[config.mk]
export PLATFORM = asap7
export DESIGN_NAME = aes_word_loader_flat
export DESIGN_NICKNAME = d
export VERILOG_FILES = /design/src/rtl/aes_word_loader_if.sv /design/src/rtl/aes_word_loader.sv /design/src/flat_wrapper.sv
export SDC_FILE = /design/constraint.sdc
export NUM_CORES = 1
export LEC_CHECK = 0
export BUFFER_PORTS_ARGS = -buffer_cell BUFx2_ASAP7_75t_R
export CAP_MARGIN = 40
export CELL_PAD_IN_SITES_DETAIL_PLACEMENT = 0
export CELL_PAD_IN_SITES_GLOBAL_PLACEMENT = 1
export CORE_MARGIN = 2
export CORE_UTILIZATION = 47
export CORNER = TC
export CTS_BUF_LIST = BUFx8_ASAP7_75t_R
export DETAILED_ROUTE_END_ITERATION = 8
export GPL_ROUTABILITY_DRIVEN = 0
export PLACE_DENSITY_LB_ADDON = 0.25
export SLEW_MARGIN = 40
export SYNTH_ARGS = -nofsm -noshare
export SYNTH_HDL_FRONTEND = slang
export SYNTH_SLANG_ARGS = --single-unit
[constraint.sdc]
# times in ps, capacitances in fF
create_clock -name clk -period 420 [get_ports clk]
set_input_delay 84 -clock clk [delete_from_list [all_inputs] [get_ports clk]]
set_output_delay 84 -clock clk [all_outputs]
set_load 2 [all_outputs]
[src/rtl/aes_word_loader_if.sv]
// Word-stream and aes_core-facing signal bundle for aes_word_loader.
// slave = the loader itself; master = the upstream word source plus the core side.
interface aes_word_loader_if;
    logic [31:0]  word_in;
    logic         word_valid_in;
    logic         word_is_key_in;
    logic         en_or_de_in;
    logic         word_ready_out;
    logic [127:0] key_out;
    logic [127:0] text_out;
    logic         en_or_de_out;
    logic         start_out;
    logic         core_done_in;
    logic         busy_out;
    logic         done_out;
    logic         timeout_out;

    modport slave (
        input  word_in, word_valid_in, word_is_key_in, en_or_de_in, core_done_in,
        output word_ready_out, key_out, text_out, en_or_de_out, start_out,
               busy_out, done_out, timeout_out
    );

    modport master (
        output word_in, word_valid_in, word_is_key_in, en_or_de_in, core_done_in,
        input  word_ready_out, key_out, text_out, en_or_de_out, start_out,
               busy_out, done_out, timeout_out
    );
endinterface

[src/rtl/aes_word_loader.sv]
// Assembles 32-bit key/text words into 128-bit blocks for aes_core, fires a
// one-cycle start, then waits for the core's done flag or a timeout.
module aes_word_loader #(
    parameter int unsigned TIMEOUT_CYCLES = 1023
) (
    input  logic              clk,
    input  logic              reset,
    aes_word_loader_if.slave  bus
);
    localparam int unsigned           TIMER_W    = $clog2(TIMEOUT_CYCLES + 1);
    localparam logic [TIMER_W-1:0]    TIMER_LAST = TIMER_W'(TIMEOUT_CYCLES - 1);

    typedef enum logic [1:0] {LOAD, FIRE, WAIT} state_t;

    state_t             state_reg, state_next;
    logic [127:0]       key_reg, text_reg;
    logic [1:0]         key_cnt_reg, text_cnt_reg;
    logic               key_loaded_reg, text_full_reg;
    logic               en_or_de_reg, done_reg;
    logic [TIMER_W-1:0] timer_reg;

    logic word_ready, accept, key_accept, text_accept;
    logic key_loaded_next, text_full_next;
    logic core_done, timer_expired;
    logic start, busy, timeout;

    // Extra text words stall while a full text block waits for its key.
    always_comb begin
        word_ready      = (state_reg == LOAD) && !reset
                          && !(text_full_reg && !bus.word_is_key_in);
        accept          = bus.word_valid_in && word_ready;
        key_accept      = accept && bus.word_is_key_in;
        text_accept     = accept && !bus.word_is_key_in;
        key_loaded_next = key_loaded_reg;
        text_full_next  = text_full_reg;
        if (key_accept)
            key_loaded_next = (key_cnt_reg == 2'd3);
        if (text_accept)
            text_full_next = (text_cnt_reg == 2'd3);
        core_done     = (state_reg == WAIT) && bus.core_done_in;
        timer_expired = (state_reg == WAIT) && (timer_reg == TIMER_LAST);
    end

    always_ff @(posedge clk) begin
        if (reset)
            state_reg <= LOAD;
        else
            state_reg <= state_next;
    end

    always_comb begin
        state_next = state_reg;
        start      = 1'b0;
        busy       = 1'b0;
        timeout    = 1'b0;
        case (state_reg)
            LOAD: begin
                if (accept && key_loaded_next && text_full_next)
                    state_next = FIRE;
            end
            FIRE: begin
                start      = 1'b1;
                busy       = 1'b1;
                state_next = WAIT;
            end
            WAIT: begin
                busy = 1'b1;
                // A done arriving on the last timer cycle takes priority.
                timeout = timer_expired && !core_done;
                if (core_done || timer_expired)
                    state_next = LOAD;
            end
            default: state_next = LOAD;
        endcase
    end

    always_ff @(posedge clk) begin
        if (reset) begin
            key_reg        <= '0;
            text_reg       <= '0;
            key_cnt_reg    <= '0;
            text_cnt_reg   <= '0;
            key_loaded_reg <= 1'b0;
            text_full_reg  <= 1'b0;
            en_or_de_reg   <= 1'b0;
            done_reg       <= 1'b0;
            timer_reg      <= '0;
        end else begin
            done_reg <= core_done;
            if (key_accept) begin
                key_reg        <= {key_reg[95:0], bus.word_in};
                key_cnt_reg    <= key_cnt_reg + 2'd1;
                key_loaded_reg <= key_loaded_next;
            end
            if (text_accept) begin
                text_reg      <= {text_reg[95:0], bus.word_in};
                text_cnt_reg  <= text_cnt_reg + 2'd1;
                text_full_reg <= text_full_next;
                if (text_cnt_reg == 2'd3)
                    en_or_de_reg <= bus.en_or_de_in;
            end
            if (state_reg == FIRE)
                timer_reg <= '0;
            else if (state_reg == WAIT)
                timer_reg <= timer_reg + 1'b1;
            // Leaving WAIT frees the text slot; key and output registers are kept.
            if (core_done || timer_expired) begin
                text_full_reg <= 1'b0;
                text_cnt_reg  <= 2'd0;
            end
        end
    end

    assign bus.word_ready_out = word_ready;
    assign bus.key_out        = key_reg;
    assign bus.text_out       = text_reg;
    assign bus.en_or_de_out   = en_or_de_reg;
    assign bus.start_out      = start;
    assign bus.busy_out       = busy;
    assign bus.done_out       = done_reg;
    assign bus.timeout_out    = timeout;
endmodule

[src/flat_wrapper.sv]
// flat-port wrapper written by rule: the top's interface ports become plain ports
module aes_word_loader_flat 
#(
    parameter int unsigned TIMEOUT_CYCLES = 1023
)
  (clk, reset, bus_word_in, bus_word_valid_in, bus_word_is_key_in, bus_en_or_de_in, bus_core_done_in, bus_word_ready_out, bus_key_out, bus_text_out, bus_en_or_de_out, bus_start_out, bus_busy_out, bus_done_out, bus_timeout_out);
  aes_word_loader_if bus_i ();
  input  logic clk;
  input  logic reset;
  input wire logic [$bits(bus_i.word_in)-1:0] bus_word_in;
  input wire logic [$bits(bus_i.word_valid_in)-1:0] bus_word_valid_in;
  input wire logic [$bits(bus_i.word_is_key_in)-1:0] bus_word_is_key_in;
  input wire logic [$bits(bus_i.en_or_de_in)-1:0] bus_en_or_de_in;
  input wire logic [$bits(bus_i.core_done_in)-1:0] bus_core_done_in;
  output wire logic [$bits(bus_i.word_ready_out)-1:0] bus_word_ready_out;
  output wire logic [$bits(bus_i.key_out)-1:0] bus_key_out;
  output wire logic [$bits(bus_i.text_out)-1:0] bus_text_out;
  output wire logic [$bits(bus_i.en_or_de_out)-1:0] bus_en_or_de_out;
  output wire logic [$bits(bus_i.start_out)-1:0] bus_start_out;
  output wire logic [$bits(bus_i.busy_out)-1:0] bus_busy_out;
  output wire logic [$bits(bus_i.done_out)-1:0] bus_done_out;
  output wire logic [$bits(bus_i.timeout_out)-1:0] bus_timeout_out;
  assign bus_i.word_in = bus_word_in;
  assign bus_i.word_valid_in = bus_word_valid_in;
  assign bus_i.word_is_key_in = bus_word_is_key_in;
  assign bus_i.en_or_de_in = bus_en_or_de_in;
  assign bus_i.core_done_in = bus_core_done_in;
  assign bus_word_ready_out = bus_i.word_ready_out;
  assign bus_key_out = bus_i.key_out;
  assign bus_text_out = bus_i.text_out;
  assign bus_en_or_de_out = bus_i.en_or_de_out;
  assign bus_start_out = bus_i.start_out;
  assign bus_busy_out = bus_i.busy_out;
  assign bus_done_out = bus_i.done_out;
  assign bus_timeout_out = bus_i.timeout_out;
  aes_word_loader #(.TIMEOUT_CYCLES(TIMEOUT_CYCLES)) u_core (.clk(clk), .reset(reset), .bus(bus_i));
endmodule
==> results.md, run 1 <==
- Global-route wire length before repair: between 5 and 6 mm
- DRT antenna net count: 0
- RSZ-0062 raised after global routing: false
- Post-synth top area share: between 50% and 60%
- Worst-Skew Late Latency: 80 ps
- Detailed Place HPWL: a little under 3 mm
- Fraction of final layout cells sized beyond drive strength 1: roughly 47%
- M4 WL post-DR: between 400 and 500 µm
- Util after Layout: 56.6%
- Synth area leader: DFFHQNx1
- Final setup vio count: 0
- Grt ovf: 0
- IO Pins: 300
- Count leader, synth: DFFHQNx1
- Mapped Avg Cell Area: 0.132 µm²
- Clock Path Buffers: 3
- Clk slew on worst S/H paths: 15 ps
- PwrDens: a little under 9000 nW/µm²
- CP max stage cell: DFFHQNx1
- WL M2: approximately 1.3 mm
- Startpoint Class: register
- Lkg Pwr: 187 nW
- CTS tree: done
- Worst Setup Path Type: reg2out
- Maxcap violations: 0
- Fmax: 2450 MHz
- CP max stage delay: ~67 ps
- Worst-path maximum fanout: 5
- Starting Density: 48.2%
- Drt wl/cell: 2.34 µm
- Tot Pwr: 1.66 mW
- Routed wire length: between 3 and 4 mm
- Synth top cells by count: 276 x DFFHQNx1, 267 x INVx1, 260 x OA211x2, 198 x NAND2x1, 67 x OR2x2
- H-tree depth: 2
- Top cell by count, worst path: OR5x1
- Top_reg_cell synth: DFFHQNx1
- Fin crit period: 408 ps
- Ys async rst share: 0%
- Port-buffer cells: 299
- Die width: 22.5 µm
- Area of the die: 505 µm²
- Number of fill cells: 1864
- Clock Skews: roughly 5.1 ps
- DR iter-0 viols: 334
- Fin crit share: 97.2%
- Largest net degree at the start of global routing: roughly 120
- Synthesized flop and latch total: roughly 280
- Worst min-delay path class: in2reg
- Via count: around 11k
- M3 Wirelength: 1.82 mm
- CP delay by family, top: simple AND/OR/NAND/NOR gates
- CTS root buf: BUFx8
- Synth warn: 1
- Post-cts sizing count: 0
- Worst path bufs/invs: 2
- Final TNS setup: 0 ps
- Number of global-route vias before repair: 10.3k
- DRC viols: 0
- TritonCTS buffer count: 35
- Sequential share of the synthesized area: 50.2%
- Core Area: 333 µm²
- Synth top area cells: DFFHQNx1 50%, OA211x2 19%, NAND2x1 11%
- Initial DRT Pass Iterations: 4
- Critical path data required time: about 340 ps
- N_diodes: 0
- WP data arrival: 324 ps
- Vias per inst: 6.77
- Die Ht: 22.5 µm
- Synthesis-to-finish area growth: 17.5%
- Sink Count: between 200 and 300
- Max-slew violations: 0
- Nets: roughly 1.5k
- Tot GR Track Use: 8.80%
- VDD IR-drop max: 2.73 mV
- Synthesized Nets: 1252
- Mapped cell area: 160 µm²
- Final Hold Viols: 0
- Gate Count Post-Synth: between 1k and 1.5k
- Cell variety after synth: 24
- Slew @ Worst Pin: 192 ps
- Crit end category: output port
- Row count: 67
- Crit path cell chain: OR5x1 > OR5x1 > OR3x1 > INVx1 > BUFx2
- Status: completed
- Slew margin rel.: between 30% and 40%
==> cell type report <==
cell class | instances | area (µm²) | share of cell area (%)
flip-flops and latches | 276 | 80.5 | 42.7
multi-input cells | 581 | 59.3 | 31.5
repair buffers | 319 | 24.9 | 13.2
inverters | 267 | 11.7 | 6.22
clock buffers | 41 | 7.17 | 3.81
well taps | 134 | 3.91 | 2.07
clock inverters | 17 | 0.933 | 0.495
==> timing repair <==
item / in CTS / in global routing
setup endpoints to repair: 1 / 0
setup buffers: 1 / 0
hold buffers: 0 / 0
==> cell usage in the layout, fill, tap and decap left out, drive strengths merged, types with 6 or more instances in the layout <==
master and count:
BUF 360, INV 284, DFFHQN 276, OA211 260, NAND2 198, OR2 67, AND3 12, OAI21 8
OR3 7, AND2 6
==> where the power goes <==
part | internal, mW | total [mW] | switching (mW) | leakage [nW]
clock network | 0.339 | 0.618 | 0.278 | 10.6
logic | 0.0906 | 0.194 | 0.103 | 115
registers | 0.830 | 0.852 | 0.0222 | 61.4
total | 1.26 | 1.66 | 0.404 | 187
==> final timing paths <==
kind / end / from / slack (ps) / cells after the start
max: bus_timeout_out / u_core.timer_reg[6]$_SDFFE_PP0P_ / 12 / 5
min: u_core.bus.done_out$_SDFF_PP0_ / bus_core_done_in / 25 / 2
max reg2reg: u_core.bus.text_out[61]$_SDFFE_PP0P_ / u_core.state_reg[1]$_SDFFE_PP0P_ / 87 / 5
min reg2reg: u_core.key_loaded_reg$_SDFFE_PP0P_ / u_core.key_loaded_reg$_SDFFE_PP0P_ / 64 / 2
==> per-stage QoR <==
stage	hold WS, ps	setup WS, ps	area, µm²	instances
6_report	24.7	11.6	188	1635
5_1_grt	20.6	1.89	188	1635
4_1_cts	21.6	8.49	188	1635
3_5_place_dp	63.5	83.6	180	1576
3_3_place_gp	63.7	52.5	179	1574
2_1_floorplan	61.7	116	160	1214
==> kinds of logic (layout without fill, tap and decap cells) <==
group	count (synthesis)	count (layout)	share of synthesized area, %
compound gates	273	273	19.8
simple gates	304	304	16.8
buf+inv	357	644	12.9
flops	276	276	50.2
xor+xnor	4	4	0.400
==> layer usage <==
metal  vias to the layer above  part of all wire [%]  global-route usage, %
M1                        4418                     -                      -
M2                        5826                    35                   16.9
M3                         614                    47                   18.0
M4                         216                    12                   5.42
M5                           2                   5.0                   2.65
M6                           0                     0                      0
M7                           -                     0                      0
(Power assumes the default switching activity.)
==> inputs of run 2 (changes only) <==
--- a/config.mk
+++ b/config.mk
@@ -10,9 +10,8 @@
 export CELL_PAD_IN_SITES_DETAIL_PLACEMENT = 0
 export CELL_PAD_IN_SITES_GLOBAL_PLACEMENT = 1
 export CORE_MARGIN = 2
-export CORE_UTILIZATION = 47
+export CORE_UTILIZATION = 46
 export CORNER = TC
-export CTS_BUF_LIST = BUFx8_ASAP7_75t_R
 export DETAILED_ROUTE_END_ITERATION = 8
 export GPL_ROUTABILITY_DRIVEN = 0
 export PLACE_DENSITY_LB_ADDON = 0.25
==> run 2 against run 1 <==
Effect of this change:
- register-to-register slack got worse by 11 ps
- final area up 0.18%
- combinational power is essentially flat
- first-iteration DRC count down 7.8%
- global-route usage down 0.080 points
- critical path type unchanged
- sequential power about the same
- core utilization fell by 1.2 points
- clock power fell by 3.4%
- wire length is 0.81% higher
==> results.md, run 2 (same netlist as run 1, synthesis figures left out) <==
- Final Hold Viols: 0
- H-tree depth: 2
- Critical path data required time: 336 ps
- Lkg Pwr: 188 nW
- Fin crit share: between 90% and 100%
- Fraction of final layout cells sized beyond drive strength 1: 47.9%
- Worst path bufs/invs: 2
- CP delay by family, top: simple AND/OR/NAND/NOR gates
- Dpl cells: 1580
- Hold_ws: 9.41 ps
- Global-route wire length before repair: 5.73 mm
- TritonCTS buffer count: 34
- Die Ht: ~23 µm
- N_diodes: 0
- Drt wl/cell: 2.35 µm
- Worst-Skew Late Latency: 92 ps
- R2r setup slk: 75 ps
- PwrDens: 8700 nW/µm²
- Number of fill cells: 1915
- DRT antenna net count: 0
- Fin crit period: 406 ps
- DRC viols: 0
- Worst Setup Path Type: reg2out
- Crit end category: output port
- Setup WS post-layout: 14.0 ps
- Detailed Place HPWL: 2.91 mm
- Post-placement worst setup slack: 76.9 ps
- Status: completed
- Slew @ Worst Pin: 150 ps
- Util after Layout: 55.3%
- Maxcap violations: 0
- Nets: approximately 1.5k
- Sink Count: 276
- Final TNS setup: 0 ps
- Area of the multi-input gates: 59.3 µm²
- Worst-path maximum fanout: 3
- Clock Path Buffers: 3
- Placed cell area: 180 µm²
- Crit path cell chain: OR5x1 > OR5x1 > OR3x1 > INVx1 > BUFx2
- CTS root buf: BUFx4
- Routed wire length: around 3.9 mm
- Tot GR Track Use: under 10%
- Grt ovf: 0
- RSZ-0062 raised after global routing: false
- Core Area: 341 µm²
- Tot Pwr: 1.64 mW
- Commonest non-fill, non-tap cell in the layout: BUFx2
- Final setup vio count: 0
- DR iter-0 viols: 308
- Starting Density: 47.0%
- Hold_buf cts: 0
- CP max stage cell: DFFHQNx1
- Synthesis-to-finish area growth: 17.7%
- WP data arrival: 322 ps
- CP max stage delay: 61 ps
- Non-Filler Instances: 1642
- CTS tree: done
- Number of global-route vias before repair: 10.4k
- Worst min-delay path class: in2reg
- Top cell by count, worst path: OR5x1
- Die width: roughly 23 µm
- Fmax: approximately 2500 MHz
- Via count: 11.2k
- Row count: 68
- Initial DRT Pass Iterations: 4
- Clk slew on worst S/H paths: ~15 ps
- VDD IR-drop max: 2.86 mV
- Slew margin rel.: between 50 and 60%
- Final instance area: 189 µm²
- Commonest non-fill, non-tap cells in the layout: 311 x BUFx2, 276 x DFFHQNx1, 266 x INVx1, 260 x OA211x2, 198 x NAND2x1
- Port-buffer cells: 299
- Largest net degree at the start of global routing: 153
- IO Pins: 300
- Clock Skews: 6.58 ps
- Startpoint Class: register
- Area of the die: 514 µm²
- FF+latch area: about 80 µm²
- Vias per inst: ~7
- Max-slew violations: 0
## run 2: worst paths after layout
check / start / end / cells after the start
min: bus_core_done_in / u_core.bus.done_out$_SDFF_PP0_ / 2
min reg2reg: u_core.key_loaded_reg$_SDFFE_PP0P_ / u_core.key_loaded_reg$_SDFFE_PP0P_ / 2
max: u_core.timer_reg[7]$_SDFFE_PP0P_ / bus_timeout_out / 5
max reg2reg: u_core.state_reg[1]$_SDFFE_PP0P_ / u_core.bus.key_out[41]$_SDFFE_PP0P_ / 5
## run 2: per-layer routing
metal | routed length [µm] | global-route usage [%] | up-vias | share of wire, %
M3 | 1830 | 17.8 | 628 | 47
M7 | 0 | 0 | - | 0
M5 | 190 | 2.44 | 0 | 4.9
M2 | 1370 | 17.0 | 5905 | 35
M4 | 469 | 5.29 | 205 | 12
M6 | 0 | 0 | 0 | 0
M1 | - | - | 4430 | -
## run 2: worst reg2reg max path: cells and delay by family, from the launching register on
kind                   cells  stage delay (ps)
AND/OR/NAND/NOR            3              156
flip-flops                 1               81
buffers and inverters      1               61
AO/OA/AOI/OAI              1               39
## run 2: power by group
group	internal (mW)	switching, mW
Combinational	0.0903	0.103
Clock	0.330	0.267
Sequential	0.829	0.0225
Total	1.25	0.392
## run 2: final cells by class
cell class                      instances  share of cell area [%]
Clock buffer                           53                    3.99
Clock inverter                          2                  0.0772
Inverter                              267                    6.21
Multi-Input combinational cell        581                    31.4
Sequential cell                       276                    42.6
Tap cell                              136                    2.10
Timing Repair Buffer                  327                    13.6
## run 2: repair_timing
item,CTS,global route
gates resized for setup,0,0
pin swaps,2,0
endpoints found under the setup margin,1,1
setup buffers,4,1
==> inputs of run 3 (changes only) <==
--- a/config.mk
+++ b/config.mk
@@ -7,10 +7,8 @@
 export LEC_CHECK = 0
 export BUFFER_PORTS_ARGS = -buffer_cell BUFx2_ASAP7_75t_R
 export CAP_MARGIN = 40
-export CELL_PAD_IN_SITES_DETAIL_PLACEMENT = 0
-export CELL_PAD_IN_SITES_GLOBAL_PLACEMENT = 1
 export CORE_MARGIN = 2
-export CORE_UTILIZATION = 46
+export CORE_UTILIZATION = 59
 export CORNER = TC
 export DETAILED_ROUTE_END_ITERATION = 8
 export GPL_ROUTABILITY_DRIVEN = 0
==> run 3 against run 2 <==
Effect of this change:
- clock-buffer cell count rose by 7
- non-clock buffer count fell by 3
- critical path depth did not move
- setup slack improved by 1.3 ps
- first-iteration DRC count rose by 23%
- total power rose by 3.8%
- clock power rose by 10%
- sequential power barely moved
- maximum frequency rose by 0.31%
- final area rose by 0.44%
- wire length fell by 5.7%
==> results.md, run 3 (same netlist as run 1, synthesis figures left out) <==
- Status: completed
- DR iter-0 viols: 379
- DRC viols: 0
- Lkg Pwr: between 150 and 200 nW
- N_diodes: 0
- Starting Density: 60.3%
- Via count: approximately 11k
- Worst-path maximum fanout: 3
- Commonest non-fill, non-tap cell in the layout: BUFx2
- Fraction of final layout cells sized beyond drive strength 1: 47.9%
- Initial DRT Pass Iterations: 4
- Largest net degree at the start of global routing: 176
- Crit end category: output port
- Final setup vio count: 0
- Drt wl/cell: between 2 and 2.5 µm
- Die width: slightly above 20 µm
- CP max stage delay: between 50 and 60 ps
- Fin crit period: 405 ps
- Non-Filler Instances: 1628
- Number of global-route vias before repair: a little over 10k
- CTS root buf: BUFx4
- Setup WS post-layout: 15.3 ps
- PwrDens: 8990 nW/µm²
- Clock Skews: between 6 and 7 ps
- DRT antenna net count: 0
- Tot GR Track Use: 9.97%
- Fmax: 2470 MHz
- Slew margin rel.: 29.0%
- Clk slew on worst S/H paths: 14 ps
- Die Ht: 20.5 µm
- Hold_sp: bus_core_done_in
- Worst r2r src: u_core.state_reg[1]$_SDFFE_PP0P_
- Global-route wire length before repair: 5.42 mm
- Port-buffer cells: 299
- Commonest non-fill, non-tap cells in the layout: 308 x BUFx2, 276 x DFFHQNx1, 266 x INVx1, 260 x OA211x2, 198 x NAND2x1
- Dpl cells: about 1.6k
- Top cell by count, worst path: OR5x1
- Core Area: around 270 µm²
- VDD IR-drop max: 5.70 mV
- Post-placement worst setup slack: 91.2 ps
- Tot Pwr: 1.71 mW
- Routed wire length: 3.64 mm
- Row count: 60
- Post-cts sizing count: 0
- Fin crit share: 96.4%
- Slew @ Worst Pin: between 200 and 250 ps
- Crit path cell chain: OR5x1 > OR5x1 > OR3x1 > INVx1 > BUFx2
- TritonCTS buffer count: 34
- Worst min-delay path class: in2reg
- Startpoint Class: register
- Maxcap violations: 0
- Max-slew violations: 0
- Critical path data required time: 336 ps
- Worst-Skew Late Latency: 93 ps
- Clock Path Buffers: 3
- CP startpoint: u_core.timer_reg[8]$_SDFFE_PP0P_
- Final TNS setup: 0 ps
- Grt ovf: 0
- Area of the die: 420 µm²
- IO Pins: 300
- H-tree depth: 2
- Sink Count: 276
- CTS tree: done
- Detailed Place HPWL: 2.67 mm
- RSZ-0062 raised after global routing: false
- CP max stage cell: DFFHQNx1
- Final Hold Viols: 0
- Nets: 1522
- Synthesis-to-finish area growth: 18.2%
- WP data arrival: about 320 ps
- Worst Setup Path Type: reg2out
- Vias per inst: 6.87
## run 3: cell count changes in the layout (fill, tap and decap cells not counted), sizes merged
cell / previous run / this run
BUF: 380 / 384
INV: 269 / 267
## run 3: critical path: cells and delay by family (launching register included)
kind          cells  cell delay (ps)
simple gates      3              142
flops             1               57
buf+inv           2               29
## run 3: metal layers
layer | wire length, µm | vias to the layer above | GRT usage, %
M1 | - | 4429 | -
M7 | 0 | - | 0
M5 | 168 | 0 | 2.35
M2 | 1200 | 5864 | 19.6
M6 | 0 | 0 | 0
M4 | 513 | 195 | 6.02
M3 | 1760 | 691 | 20.7
## run 3: per-stage QoR
| stage | hold slack, ps | instance area (µm²) | util (%) |
|---|---|---|---|
| 2_1_floorplan | 61.7 | 160 | - |
| 3_3_place_gp | 63.9 | 179 | 67.2 |
| 3_5_place_dp | 64.5 | 179 | 67.2 |
| 4_1_cts | 7.91 | 188 | 70.6 |
| 5_1_grt | 5.43 | 190 | 71.3 |
| 6_report | 11.9 | 190 | 71.3 |
## run 3: where the power goes
group | switching, mW | internal, mW | total (mW)
Clock | 0.271 | 0.387 | 0.658
Sequential | 0.0223 | 0.829 | 0.851
Combinational | 0.103 | 0.0921 | 0.195
## run 3: final timing paths
kind | endpoint | slack [ps] | cells after the start
worst max-delay path | bus_timeout_out | 15 | 5
worst min-delay path | u_core.bus.done_out$_SDFF_PP0_ | 12 | 2
worst max register to register | u_core.bus.text_out[20]$_SDFFE_PP0P_ | 79 | 5
worst min register to register | u_core.key_loaded_reg$_SDFFE_PP0P_ | 65 | 2
## run 3: cell type report
cell class	instances	area [µm²]
Fill cell	1418	76.3
Inverter	267	11.7
Timing Repair Buffer	324	25.8
Tap cell	120	3.50
Multi-Input combinational cell	581	59.3
Clock buffer	60	8.84
Sequential cell	276	80.5
## run 3: timing repair
action,CTS,global route
pin swaps,1,2
setup buffers,3,3
hold endpoints to repair,0,0
setup endpoints to repair,1,1
gates cloned,0,0
hold buffers,0,0
